`config.mk`:
```
export PLATFORM = asap7
export DESIGN_NAME = sdram_init_rfsh_seq
export DESIGN_NICKNAME = d
export VERILOG_FILES = /design/src/rtl/sdram_init_rfsh_seq.sv
export SDC_FILE = /design/constraint.sdc
export NUM_CORES = 1
export LEC_CHECK = 0
export ABC_CLOCK_PERIOD_IN_PS = 310
export BUFFER_PORTS_ARGS = -buffer_cell BUFx2_ASAP7_75t_R
export CORE_MARGIN = 0.5
export CORE_UTILIZATION = 40
export CORNER = BC
export DETAILED_ROUTE_END_ITERATION = 8
export GPL_TIMING_DRIVEN = 0
export SKIP_CTS_REPAIR_TIMING = 1
export SYNTH_ARGS = -nofsm -noshare
export SYNTH_HDL_FRONTEND = slang
export SYNTH_SLANG_ARGS = --single-unit
```
`constraint.sdc`:
```
# times in ps, capacitances in fF
create_clock -name sdram_clk -period 310 [get_ports sdram_clk]
set_input_delay 46.5 -clock sdram_clk [delete_from_list [all_inputs] [get_ports sdram_clk]]
set_output_delay 46.5 -clock sdram_clk [all_outputs]
set_load 0.5 [all_outputs]
```
`src/rtl/sdram_init_rfsh_seq.sv`:
```
// SDRAM power-up command sequencer and periodic auto-refresh bus owner.
// Define SDRAM_RFSH_URGENT_EN to add rfsh_urgent and a saturation warning.
module sdram_init_rfsh_seq #(
    parameter int         INIT_WAIT     = 10000,
    parameter int         SDRAM_TRP_D   = 2,
    parameter int         SDRAM_TRCAR_D = 7,
    parameter int         SDRAM_TMRD_D  = 2,
    parameter int         SDRAM_RFSH    = 256,
    parameter int         CAS_LAT       = 3,
    parameter logic [2:0] BURST_LEN     = 3'b011,
    parameter int         ADDR_W        = 13
) (
    input  logic              sdram_clk,
    input  logic              sdram_rst,
    input  logic              rfsh_gnt,
    output logic              sdram_cke,
    output logic              sdram_cs_n,
    output logic              sdram_ras_n,
    output logic              sdram_cas_n,
    output logic              sdram_we_n,
    output logic [ADDR_W-1:0] sdram_addr,
    output logic              cmd_own,
    output logic              init_done,
    output logic              rfsh_req,
`ifdef SDRAM_RFSH_URGENT_EN
    output logic              rfsh_urgent,
`endif
    output logic [2:0]        rfsh_pending
);

    localparam int TMR_W = $clog2(INIT_WAIT + SDRAM_TRP_D + SDRAM_TRCAR_D + SDRAM_TMRD_D + 1);
    localparam int IVL_W = $clog2(SDRAM_RFSH);

    localparam logic [TMR_W-1:0]  INIT_LD = TMR_W'(INIT_WAIT - 1);
    localparam logic [TMR_W-1:0]  TRP_LD  = TMR_W'(SDRAM_TRP_D - 1);
    localparam logic [TMR_W-1:0]  TRC_LD  = TMR_W'(SDRAM_TRCAR_D - 1);
    localparam logic [TMR_W-1:0]  TMRD_LD = TMR_W'(SDRAM_TMRD_D - 1);
    localparam logic [IVL_W-1:0]  IVL_LD  = IVL_W'(SDRAM_RFSH - 1);

    localparam logic [2:0] CMD_NOP  = 3'b111;
    localparam logic [2:0] CMD_PRE  = 3'b010;
    localparam logic [2:0] CMD_AREF = 3'b001;
    localparam logic [2:0] CMD_LMR  = 3'b000;

    localparam logic [ADDR_W-1:0] A10_WORD  = ADDR_W'(1) << 10;
    localparam logic [ADDR_W-1:0] MODE_WORD = ADDR_W'({3'(CAS_LAT), 1'b0, BURST_LEN});

    // state        | meaning
    // INIT_WAIT    | power-up NOP wait, cke already high
    // PRE / TRP    | precharge-all, then tRP NOPs
    // AREFn / TRCn | init auto-refresh n, then tRC NOPs
    // LMR / TMRD   | mode register load, then tMRD NOPs
    // IDLE         | bus released to arbiter, waiting for grant
    // RFSH_*       | owned refresh window: AREF, then tRC NOPs
    typedef enum logic [3:0] {
        S_INIT_WAIT, S_PRE, S_TRP, S_AREF1, S_TRC1, S_AREF2, S_TRC2,
        S_LMR, S_TMRD, S_IDLE, S_RFSH_AREF, S_RFSH_TRC
    } state_t;

    state_t            state_q, state_d;
    logic [TMR_W-1:0]  tmr_q, tmr_d;
    logic [IVL_W-1:0]  ivl_q, ivl_d;
    logic [2:0]        pend_q, pend_d;
    logic [2:0]        cmd_q, cmd_d;
    logic [ADDR_W-1:0] addr_q, addr_d;
    logic              cke_q;
    logic              own_q, own_d;
    logic              done_q, done_d;
    logic              req_q, req_d;
    logic              wrap, aref_now, tc;

    always_comb begin
        state_d  = state_q;
        tmr_d    = tmr_q;
        ivl_d    = ivl_q;
        pend_d   = pend_q;
        wrap     = 1'b0;
        aref_now = (state_q == S_RFSH_AREF);
        tc       = (tmr_q == '0);

        unique case (state_q)
            S_INIT_WAIT: begin
                // cke_q low means this is the first cycle out of reset
                if (!cke_q)  tmr_d = INIT_LD;
                else if (tc) state_d = S_PRE;
                else         tmr_d = tmr_q - 1'b1;
            end
            S_PRE:       begin state_d = S_TRP;  tmr_d = TRP_LD; end
            S_TRP:       if (tc) state_d = S_AREF1; else tmr_d = tmr_q - 1'b1;
            S_AREF1:     begin state_d = S_TRC1; tmr_d = TRC_LD; end
            S_TRC1:      if (tc) state_d = S_AREF2; else tmr_d = tmr_q - 1'b1;
            S_AREF2:     begin state_d = S_TRC2; tmr_d = TRC_LD; end
            S_TRC2:      if (tc) state_d = S_LMR; else tmr_d = tmr_q - 1'b1;
            S_LMR:       begin state_d = S_TMRD; tmr_d = TMRD_LD; end
            S_TMRD:      if (tc) state_d = S_IDLE; else tmr_d = tmr_q - 1'b1;
            S_IDLE:      if (rfsh_gnt && req_q) state_d = S_RFSH_AREF;
            S_RFSH_AREF: begin state_d = S_RFSH_TRC; tmr_d = TRC_LD; end
            S_RFSH_TRC: begin
                if (tc) state_d = (pend_q != 3'd0) ? S_RFSH_AREF : S_IDLE;
                else    tmr_d = tmr_q - 1'b1;
            end
            default:     state_d = S_INIT_WAIT;
        endcase

        if (done_q) begin
            if (ivl_q == '0) begin
                wrap  = 1'b1;
                ivl_d = IVL_LD;
            end else begin
                ivl_d = ivl_q - 1'b1;
            end
        end else if (state_d == S_IDLE) begin
            ivl_d = IVL_LD;
        end

        // a wrap coinciding with an AREF cancels out
        if (wrap && !aref_now)
            pend_d = (pend_q == 3'd7) ? 3'd7 : pend_q + 3'd1;
        else if (!wrap && aref_now && pend_q != 3'd0)
            pend_d = pend_q - 3'd1;

        cmd_d  = CMD_NOP;
        addr_d = '0;
        case (state_d)
            S_PRE:                         begin cmd_d = CMD_PRE; addr_d = A10_WORD; end
            S_AREF1, S_AREF2, S_RFSH_AREF: cmd_d = CMD_AREF;
            S_LMR:                         begin cmd_d = CMD_LMR; addr_d = MODE_WORD; end
            default:                       ;
        endcase

        own_d  = (state_d != S_IDLE);
        done_d = done_q | (state_d == S_IDLE);
        req_d  = done_d && (pend_d != 3'd0);
    end

    always_ff @(posedge sdram_clk) begin
        if (sdram_rst) begin
            state_q <= S_INIT_WAIT;
            tmr_q   <= '0;
            ivl_q   <= '0;
            pend_q  <= 3'd0;
            cmd_q   <= CMD_NOP;
            addr_q  <= '0;
            cke_q   <= 1'b0;
            own_q   <= 1'b1;
            done_q  <= 1'b0;
            req_q   <= 1'b0;
        end else begin
            state_q <= state_d;
            tmr_q   <= tmr_d;
            ivl_q   <= ivl_d;
            pend_q  <= pend_d;
            cmd_q   <= cmd_d;
            addr_q  <= addr_d;
            cke_q   <= 1'b1;
            own_q   <= own_d;
            done_q  <= done_d;
            req_q   <= req_d;
        end
    end

`ifdef SDRAM_RFSH_URGENT_EN
    logic urgent_q, sat_seen_q, ovf;

    assign ovf = wrap && !aref_now && (pend_q == 3'd7);

    always_ff @(posedge sdram_clk) begin
        if (sdram_rst) begin
            urgent_q   <= 1'b0;
            sat_seen_q <= 1'b0;
        end else begin
            urgent_q   <= (pend_d >= 3'd4);
            sat_seen_q <= sat_seen_q | ovf;
        end
    end

`ifndef SYNTHESIS
    always_ff @(posedge sdram_clk) begin
        if (!sdram_rst && ovf && !sat_seen_q)
            $error("sdram_init_rfsh_seq: refresh pending saturated, refresh dropped");
    end
`endif

    assign rfsh_urgent = urgent_q;
`endif

    assign sdram_cke    = cke_q;
    assign sdram_cs_n   = 1'b0;
    assign sdram_ras_n  = cmd_q[2];
    assign sdram_cas_n  = cmd_q[1];
    assign sdram_we_n   = cmd_q[0];
    assign sdram_addr   = addr_q;
    assign cmd_own      = own_q;
    assign init_done    = done_q;
    assign rfsh_req     = req_q;
    assign rfsh_pending = pend_q;

endmodule
```
==> results of run 1 <==
==> how the worst max path moves through the flow <==
stage,startpoint,to,slack (ps)
CTS,state_q[2],tmr_q[12],62
floorplan,tmr_q[0],cmd_q[1],75
global route,tmr_q[0],cmd_q[1],52
detailed placement,tmr_q[0],cmd_q[1],62
global placement,tmr_q[0],cmd_q[1],61
finish,state_q[2],tmr_q[12],60
==> worst max-delay path: cells and delay by family (launching register included) <==
| kind | cells | cell delay [ps] |
|---|---|---|
| compound gates | 3 | 52 |
| simple gates | 3 | 74 |
| flops | 1 | 37 |
| buf+inv | 3 | 70 |
==> state kept, by name, indices dropped and copies added (netlist names) <==
| signal | cells |
|---|---|
| cmd_own | 1 |
| cmd_q | 3 |
| init_done | 1 |
| ivl_q | 8 |
| rfsh_pending | 3 |
| rfsh_req | 1 |
| sdram_addr | 2 |
| sdram_cke | 1 |
| state_q | 4 |
| tmr_q | 14 |
==> report_power, final <==
group	leakage (nW)	switching (W)	internal, W
clock	0.723	0.0000655	0.0000674
combinational	18.0	0.0000246	0.0000266
sequential	6.02	0.00000692	0.000190
==> routing by layer <==
| layer | routed length (um) | vias to the layer above |
|---|---|---|
| M1 | - | 992 |
| M6 | 0 | 0 |
| M4 | 28 | 14 |
| M3 | 275 | 79 |
| M7 | 0 | - |
| M5 | 11 | 0 |
| M2 | 258 | 1261 |
==> area by class of cell <==
type	count	area [um2]	share of cell area
plain buffers	26	1.910	0.04949
clock buffers	7	0.8311	0.02153
clock inverters	1	0.07290	0.001889
inverters	24	1.050	0.02720
multi-input cells	181	20.11	0.5210
flip-flops and latches	38	11.08	0.2871
well taps	68	1.983	0.05138
tie cells	9	0.3937	0.01020
repair buffers	16	1.166	0.03022
==> cells by family (layout without fill, tap and decap cells) <==
group	after synthesis	count (layout)
AO/OA/AOI/OAI	80	80
other	1	9
AND/OR/NAND/NOR	93	93
XOR/XNOR	8	8
flip-flops	38	38
buffers and inverters	50	74
==> through the flow <==
stage / instances / total power (W) / hold WS [ps]
after floorplan: 278 / 0.0002500 / 39.25
after global placement: 362 / 0.0002551 / 41.02
after detailed placement: 362 / 0.0002552 / 41.39
after CTS: 370 / 0.0003827 / 30.74
after global routing: 370 / 0.0003917 / 31.01
final: 370 / 0.0003809 / 32.10
==> Yosys cell counts, drive strengths merged <==
master,n,area share
BUF,26,0.056
AO221,4,0.018
AO21,22,0.056
AND3,16,0.041
NAND2,11,0.028
TIELO,1,0.0013
AND2,16,0.043
AOI211,5,0.026
NOR2,21,0.055
NOR3,1,0.0047
NAND3,2,0.0094
OA33,1,0.0043
OR3,8,0.020
XNOR2,5,0.024
AO211,1,0.0068
INV,24,0.031
AOI221,6,0.036
OAI22,2,0.0085
OA222,1,0.0051
OA211,5,0.017
AND5,4,0.019
DFFHQN,38,0.32
AND4,9,0.030
OAI21,5,0.017
OA21,14,0.042
OR2,2,0.0060
AOI22,1,0.0043
OR4,3,0.0090
XOR2,3,0.014
AOI21,13,0.044
==> results.py, run 1 <==
metrics = {
    "run_status": {
        "result_of_the_run": "finished clean",
    },
    "worst_setup_path": {
        "timing.critical_path.required_ps": 338,
        "setup.worst_path.class": "register to register",
        "worst_r2r_startpoint": "state_q[2]",
        "worstPathMaxFanout": 10,
        "start_kind": "register",
        "crit_path_max_incr_delay_ps": 37,
        "slowest_stage": "DFFHQNx1",
        "ff2ff_path_depth": 9,
        "worstReg2RegEnd": "tmr_q[12]",
        "worstPathCellList": "BUFx2 -> INVx1 -> OR4x1 -> BUFx2 -> OA21x2 -> NAND2x1 -> OR4x1 -> AO21x1 -> AOI21x1",
        "regToRegSetupSlack_ps": 60,
        "timing.critical_path.arrival_ps": 278,
        "category_of_the_worst_setup_path_capture_point": "register",
    },
    "cts": {
        "htreeDepth": 2,
        "root_buffer": "BUFx2",
        "clock_tree_from_tritoncts": "done",
        "clk_path_buf_depth": 2,
        "worst_skew_pair.late_latency_ps": 40,
        "cts_made_buffers": 5,
        "clock-sinks": 38,
        "path_clk_slew_ps": 28,
    },
    "min_path": {
        "worst_hold_path_type": "input port to register",
        "min_from": "sdram_rst",
        "min_delay_path_depth": 3,
        "whs_endpoint": "ivl_q[2]",
    },
    "floorplanning": {
        "design.portCount": 27,
        "die-height_um": 10.25,
        "die_area_um2": 105.0,
        "row_count": 34,
        "area_of_the_placeable_core_um2": 84.27,
        "die_x_um": 10.25,
        "start_util": 0.4057,
    },
    "placement": {
        "globalplace.congestion": 0.5609,
        "detailed_place_hpwl_um": 415.1,
        "port_buffers": 16,
        "detailed_place.area_um2": 37.69,
        "detailedPlace.worstSlack_ps": 61.88,
    },
    "routing": {
        "via_count": 2346,
        "drc": 0,
        "totalWireLength_um": 574,
        "drt-initial-drc-count": 66,
        "route.detailed.vias_per_inst": 6.341,
        "drt.antenna.violating_nets": 0,
        "first_pass_iters": 2,
        "wire_per_inst_um": 1.551,
    },
    "synthesis": {
        "synthSimpleGateAreaFrac": 0.2652,
        "synth_sequential_area_ratio": 0.3241,
        "synthXorXnorAreaFrac": 0.03795,
        "netlist-cell-type-count": 38,
        "synth_compound_area_frac": 0.2849,
        "number_of_synthesis_warnings": 1,
        "postSynthCellCount": 270,
        "synthAdderAreaFrac": 0,
        "postSynthAreaPerCell_um2": 0.1266,
        "synth.ff_latch_count": 38,
        "synth_comb_area_leader": "compound AO/OA/AOI/OAI gates",
        "syn_area_um2": 34.19,
    },
    "layout": {
        "nNetsFinal": 304,
        "final_area_um2": 38.59,
        "layout_common_cells": "BUFx2 (46), DFFHQNx1 (38), INVx1 (24)",
        "fill_cell_total_of_the_finished_layout": 437,
        "most_common_cell_after_layout_fill_and_taps_aside": "BUFx2",
        "final_layout_size_suffix_gt1_frac": 0.3576,
        "antenna-diode-count": 0,
        "finalCoreUtilization": 0.4580,
        "area_growth_syn_to_layout_pct": 12.88,
    },
    "timing": {
        "finalMaxSlewViolations": 0,
        "timing.final.crit_share": 0.8071,
        "relSlewSlack": 0.7953,
        "fmax_mhz": 3997,
        "worst-slew-pin-transition_ps": 65.49,
        "final-setup-viol-count": 0,
        "timing.setup.tns_ps": 0,
        "rsz0062_at_grt": "false",
        "worst_slack_ps": 59.81,
        "skew_ps": 3.851,
        "final.min_clock_period_ps": 250.2,
        "timing_hold_violations_final": 0,
    },
    "pwr": {
        "power_density_nw_per_um2": 9870,
        "worst_ir_drop_vdd_mv": 2.984,
        "power_leakage_nw": 24.77,
    },
    "global_routing": {
        "grt_max_degree": 13,
        "grt_remaining_overflow": 0,
        "use_m4": 0.01485,
        "grt_use_m2": 0.1804,
        "global_route.peak_usage_layer": "M2",
        "grt_pass1_wl_um": 954,
        "gr-usage-m3": 0.1384,
        "grt_pass1_vias": 2134,
        "global_route.usage.total": 0.07222,
    },
    "run": {
        "cap_viol_max_count": 0,
    },
}
No activity file was read; power rests on OpenSTA's default activity.
==> inputs of run 2 (changes only) <==
--- a/config.mk
+++ b/config.mk
@@ -5,7 +5,7 @@
 export SDC_FILE = /design/constraint.sdc
 export NUM_CORES = 1
 export LEC_CHECK = 0
-export ABC_CLOCK_PERIOD_IN_PS = 310
+export ABC_CLOCK_PERIOD_IN_PS = 240
 export BUFFER_PORTS_ARGS = -buffer_cell BUFx2_ASAP7_75t_R
 export CORE_MARGIN = 0.5
 export CORE_UTILIZATION = 40
==> constraint.sdc (replaced) <==
# times in ps, capacitances in fF
create_clock -name sdram_clk -period 240 [get_ports sdram_clk]
set_input_delay 36 -clock sdram_clk [delete_from_list [all_inputs] [get_ports sdram_clk]]
set_output_delay 36 -clock sdram_clk [all_outputs]
set_load 0.5 [all_outputs]
==> run 2 against run 1 <==
- clock skew is 0.70 ps lower
- non-clock buffer count grew 12
- routed wire length rose by 1.7%
- die area unchanged
- hold slack got worse by 10 ps
- global-route usage did not move
- first-iteration DRC count is 9.1% higher
- sequential power is 29% higher
- setup slack worse by 55 ps
- critical path type unchanged
- core utilization is 1.6 points higher
- clock power grew 29%
- critical path depth shrank 2
==> results.py, run 2 (synthesized netlist as in run 1, its figures left out) <==
metrics = {
    "run_status": {
        "result_of_the_run": "finished clean",
    },
    "floorplanning": {
        "row_count": 34,
        "start_util": 0.4057,
        "area_of_the_placeable_core_um2": 84.27,
        "die-height_um": 10.25,
        "die_area_um2": 105.0,
        "design.portCount": 27,
        "die_x_um": 10.25,
    },
    "routing": {
        "drc": 0,
        "wire_per_inst_um": 1.529,
        "detailroute.wirelength.m3_um": 280,
        "first_pass_iters": 2,
        "route.detailed.vias_per_inst": 6.309,
        "drt-initial-drc-count": 72,
        "drt.antenna.violating_nets": 0,
        "totalWireLength_um": 584,
        "detail_route.wirelength.m2_um": 259,
        "via_count": 2410,
        "detailroute.wirelength.m4_um": 31,
    },
    "worst_setup_path": {
        "setup.worst_path.class": "register to register",
        "start_kind": "register",
        "category_of_the_worst_setup_path_capture_point": "register",
        "worstPathCellList": "AND5x2 -> AND4x2 -> AND4x2 -> NOR2x2 -> AO211x2 -> AND2x4 -> AOI221x1",
        "slowest_stage": "DFFHQNx2",
        "crit_path_max_incr_delay_ps": 50,
        "ff2ff_path_depth": 7,
        "worstPathMaxFanout": 7,
        "path_common_cell": "AND4x2",
        "timing.critical_path.arrival_ps": 263,
        "timing.critical_path.required_ps": 267,
    },
    "timing": {
        "final-setup-viol-count": 0,
        "worst-slew-pin-transition_ps": 66.25,
        "fmax_mhz": 4248,
        "skew_ps": 3.146,
        "final.min_clock_period_ps": 235.4,
        "worst_slack_ps": 4.592,
        "timing.final.crit_share": 0.9809,
        "rsz0062_at_grt": "true",
        "finalMaxSlewViolations": 0,
        "timing_hold_violations_final": 0,
        "relSlewSlack": 0.7930,
    },
    "layout": {
        "layoutNonFillerInstCount": 382,
        "largest_register_by_flop_count": "tmr_q",
        "nNetsFinal": 316,
        "area_growth_syn_to_layout_pct": 16.76,
        "area.sequential_um2": 11.14,
        "reg.largest.list": "tmr_q: 14 flops, ivl_q: 8 flops, state_q: 4 flops",
        "layout_common_cells": "BUFx2 (46), DFFHQNx1 (34), INVx1 (23)",
        "antenna-diode-count": 0,
        "final_layout_size_suffix_gt1_frac": 0.4076,
        "multi_input_area_um2": 20.31,
        "fill_cell_total_of_the_finished_layout": 445,
        "largest_register_ff_count": 14,
        "most_common_cell_after_layout_fill_and_taps_aside": "BUFx2",
    },
    "cts": {
        "clk_path_buf_depth": 2,
        "htreeDepth": 2,
        "root_buffer": "BUFx2",
        "path_clk_slew_ps": 28,
        "clock_tree_from_tritoncts": "done",
        "cts_made_buffers": 5,
        "worst_skew_pair.late_latency_ps": 39,
        "clock-sinks": 38,
    },
    "pwr": {
        "combPwrFrac": 0.147,
        "internal-power_w": 0.0003716,
        "p_seq_frac": 0.509,
        "power_leakage_nw": 26.36,
        "power.switching_fraction": 0.2559,
        "clock_power_share": 0.344,
        "power_density_nw_per_um2": 12510,
        "power_switching_w": 0.0001278,
        "worst_ir_drop_vdd_mv": 3.931,
    },
    "placement": {
        "post-place-cells": 362,
        "globalplace.congestion": 0.5609,
        "detailedPlace.worstSlack_ps": -8.123,
        "port_buffers": 16,
        "detailed_place_hpwl_um": 415.1,
    },
    "global_routing": {
        "grt_max_degree": 13,
        "grt_remaining_overflow": 0,
        "grt_pass1_vias": 2134,
        "grt_pass1_wl_um": 954,
        "global_route.usage.total": 0.07222,
    },
    "min_path": {
        "min_delay_path_depth": 3,
        "worst_hold_path_type": "input port to register",
    },
    "run": {
        "cap_viol_max_count": 0,
    },
}
run 2: cell type report:
cell class | count | share of cell area
buffer | 26 | 0.04785
clock buffer | 7 | 0.02082
clock inverter | 1 | 0.001826
inverter | 24 | 0.02666
multi-input combinational | 181 | 0.5088
sequential | 38 | 0.2790
tap | 68 | 0.04967
tie | 9 | 0.009861
timing repair buffer | 28 | 0.05552
run 2: per-layer routing:
| metal | vias up | share of wire | track usage |
|---|---|---|---|
| M1 | 1015 | - | - |
| M2 | 1290 | 0.44 | 0.1804 |
| M3 | 89 | 0.48 | 0.1384 |
| M4 | 16 | 0.053 | 0.01485 |
| M5 | 0 | 0.019 | 0.01665 |
| M6 | 0 | 0 | 0 |
| M7 | - | 0 | 0 |
run 2: worst max-delay path, delay by kind of cell (launching register included):
kind	cells	cell delay (ps)
compound gates	2	36
flops	1	50
simple gates	5	133
run 2: worst paths after layout:
kind / start / to / slack, ps
min: sdram_rst / ivl_q[2] / 22
min reg2reg: ivl_q[2] / ivl_q[2] / 42
max: tmr_q[10] / ivl_q[5] / 5
max reg2reg: tmr_q[10] / ivl_q[5] / 5
run 2: metrics by stage:
step	instance area, um2	utilization	hold slack, ps	power (W)	setup TNS, ps
finish	39.92	0.4737	21.78	0.0004995	0
detailed placement	37.69	0.4472	41.39	0.0003296	-32.12
global placement	37.69	0.4472	41.02	0.0003294	-39.50
global route	39.92	0.4737	20.51	0.0005135	-0.3614
floorplan	34.54	-	39.25	0.0003230	0
CTS	38.59	0.4580	20.24	0.0004943	-59.86
run 2: power groups by stage:
stage / logic [W] / clock network (W) / registers [W]
after global placement: 0.0000659 / 0 / 0.000264
after global routing: 0.0000772 / 0.000181 / 0.000255
final: 0.0000736 / 0.000172 / 0.000254
after detailed placement: 0.0000662 / 0 / 0.000263
after CTS: 0.0000663 / 0.000174 / 0.000254
after floorplan: 0.0000605 / 0 / 0.000262
==> inputs of run 3 (changes only) <==
--- a/config.mk
+++ b/config.mk
@@ -6,13 +6,12 @@
 export NUM_CORES = 1
 export LEC_CHECK = 0
 export ABC_CLOCK_PERIOD_IN_PS = 240
-export BUFFER_PORTS_ARGS = -buffer_cell BUFx2_ASAP7_75t_R
+export BUFFER_PORTS_ARGS = -buffer_cell BUFx3_ASAP7_75t_R
 export CORE_MARGIN = 0.5
 export CORE_UTILIZATION = 40
 export CORNER = BC
 export DETAILED_ROUTE_END_ITERATION = 8
 export GPL_TIMING_DRIVEN = 0
-export SKIP_CTS_REPAIR_TIMING = 1
 export SYNTH_ARGS = -nofsm -noshare
 export SYNTH_HDL_FRONTEND = slang
 export SYNTH_SLANG_ARGS = --single-unit
==> run 3 against run 2 <==
- setup slack improved by 1.4 ps
- via count rose by 0.37%
- register-to-register slack barely moved
- highest routed layer unchanged
- sequential power barely moved
- sequential share of layout area fell by 0.47 points
- hold slack got worse by 3.0 ps
- core utilization rose by 0.74 points
- critical path type unchanged
==> results.py, run 3 (synthesized netlist as in run 1, its figures left out) <==
metrics = {
    "run_status": {
        "result_of_the_run": "finished clean",
    },
    "pwr": {
        "worst_ir_drop_vdd_mv": 5.255,
        "power_leakage_nw": 27.39,
        "power_density_nw_per_um2": 13860,
    },
    "layout": {
        "layout_common_cells": "DFFHQNx1 (35), BUFx2 (30), BUFx3 (29)",
        "most_common_cell_after_layout_fill_and_taps_aside": "DFFHQNx1",
        "reg.largest.list": "tmr_q: 14 flops, ivl_q: 8 flops, state_q: 4 flops",
        "antenna-diode-count": 0,
        "area_growth_syn_to_layout_pct": 18.59,
        "nNetsFinal": 316,
        "area.sequential_um2": 11.12,
        "multi_input_area_um2": 20.31,
        "final_layout_size_suffix_gt1_frac": 0.4045,
        "largest_register_ff_count": 14,
        "fill_cell_total_of_the_finished_layout": 461,
        "largest_register_by_flop_count": "tmr_q",
        "final_area_um2": 40.55,
    },
    "cts": {
        "clock-sinks": 38,
        "htreeDepth": 2,
        "clock_tree_from_tritoncts": "done",
        "cts_made_buffers": 5,
        "root_buffer": "BUFx2",
        "worst_skew_pair.late_latency_ps": 41,
        "path_clk_slew_ps": 31,
        "clk_path_buf_depth": 2,
    },
    "routing": {
        "wire_per_inst_um": 1.550,
        "drt.antenna.violating_nets": 0,
        "drt-initial-drc-count": 46,
        "totalWireLength_um": 592,
        "drc": 0,
        "route.detailed.vias_per_inst": 6.332,
        "via_count": 2419,
        "first_pass_iters": 4,
    },
    "timing": {
        "final.min_clock_period_ps": 234.0,
        "relSlewSlack": 0.7920,
        "final-setup-viol-count": 0,
        "rsz0062_at_grt": "false",
        "skew_ps": 4.428,
        "timing.final.crit_share": 0.9750,
        "worst_slack_ps": 6.001,
        "timing_hold_violations_final": 0,
        "fmax_mhz": 4274,
        "final.hold.worst_slack_ps": 18.83,
        "worst-slew-pin-transition_ps": 66.57,
        "finalMaxSlewViolations": 0,
    },
    "floorplanning": {
        "die_x_um": 10.25,
        "die-height_um": 10.25,
        "row_count": 34,
        "die_area_um2": 105.0,
        "area_of_the_placeable_core_um2": 84.27,
        "design.portCount": 27,
        "start_util": 0.4057,
    },
    "global_routing": {
        "grt_use_m2": 0.1859,
        "gr-usage-m3": 0.1417,
        "grt_pass1_vias": 2187,
        "grt_pass1_wl_um": 984,
        "global_route.peak_usage_layer": "M2",
        "global_route.usage.total": 0.07447,
        "grt_max_degree": 14,
        "use_m4": 0.01565,
        "grt_remaining_overflow": 0,
    },
    "placement": {
        "detailed_place_hpwl_um": 420.7,
        "detailed_place.area_um2": 37.92,
        "detailedPlace.worstSlack_ps": -8.901,
        "port_buffers": 16,
        "globalplace.congestion": 0.5602,
    },
    "worst_setup_path": {
        "start_kind": "register",
        "cpLargestDelayFamily": "simple AND/OR/NAND/NOR gates",
        "timing.critical_path.arrival_ps": 266,
        "worstPathMaxFanout": 4,
        "regToRegSetupSlack_ps": 6,
        "crit_path_max_incr_delay_ps": 50,
        "worstPathBufferInverterCount": 0,
        "slowest_stage": "DFFHQNx2",
        "timing.critical_path.required_ps": 272,
        "worstPathCellList": "AND5x2 -> AND4x2 -> AND4x2 -> NOR2x2 -> AND2x2 -> NAND3x1 -> AO221x2",
        "setup.worst_path.class": "register to register",
        "category_of_the_worst_setup_path_capture_point": "register",
        "path_common_cell": "AND4x2",
    },
    "min_path": {
        "worst_hold_path_type": "input port to register",
    },
    "run": {
        "cap_viol_max_count": 0,
    },
}
## run 3: changes by cell type in the layout (fill, tap and decap cells not counted)
| cell | change |
|---|---|
| BUFx24 | +2 |
| BUFx3 | +16 |
| DFFHQNx2 | -1 |
| DFFHQNx1 | +1 |
| BUFx2 | -16 |
| BUFx12 | -2 |
## run 3: cell type report
| cell class | instances | area share |
|---|---|---|
| sequential | 38 | 0.2744 |
| buffer | 26 | 0.04711 |
| tap | 68 | 0.04890 |
| inverter | 24 | 0.02625 |
| clock buffer | 7 | 0.03056 |
| tie | 9 | 0.009709 |
| timing repair buffer | 28 | 0.06041 |
| multi-input combinational | 181 | 0.5009 |
| clock inverter | 1 | 0.001798 |
## run 3: power by group
group | switching, W | internal [W]
Sequential | 0.00000703 | 0.000246
Combinational | 0.0000367 | 0.0000404
Clock | 0.0000904 | 0.000141
## run 3: path summary, 6_finish.rpt
path	from	endpoint	cells after the start
setup / recovery	tmr_q[8]	cmd_q[1]	7
hold / removal	sdram_rst	ivl_q[2]	3
setup reg to reg	tmr_q[8]	cmd_q[1]	7
hold reg to reg	ivl_q[2]	ivl_q[2]	1
## run 3: repair_timing
action,in CTS,in global routing
setup endpoints to repair,13,13
hold buffers,0,0
pin swaps,0,2
setup buffers,4,8
gates resized for setup,3,4
## run 3: worst min-delay path, stage by stage
cell	delay (ps)
BUFx2	17
OR3x1	14
AOI21x1	5
## run 3: metrics by stage
| step | total power (W) | std cells | util | setup TNS (ps) |
|---|---|---|---|---|
| after floorplan | 0.0003230 | 278 | - | 0 |
| after global placement | 0.0003299 | 362 | 0.4500 | -38.34 |
| after detailed placement | 0.0003302 | 362 | 0.4500 | -41.42 |
| after CTS | 0.0005593 | 374 | 0.4708 | 0 |
| after global routing | 0.0005784 | 382 | 0.4811 | 0 |
| final | 0.0005619 | 382 | 0.4811 | 0 |
## run 3: metal layers
layer  up-vias  wire length [um]
M1        1016                 -
M2        1307               268
M3          79               281
M4          17                29
M5           0                12
M6           0                 0
M7           -                 0
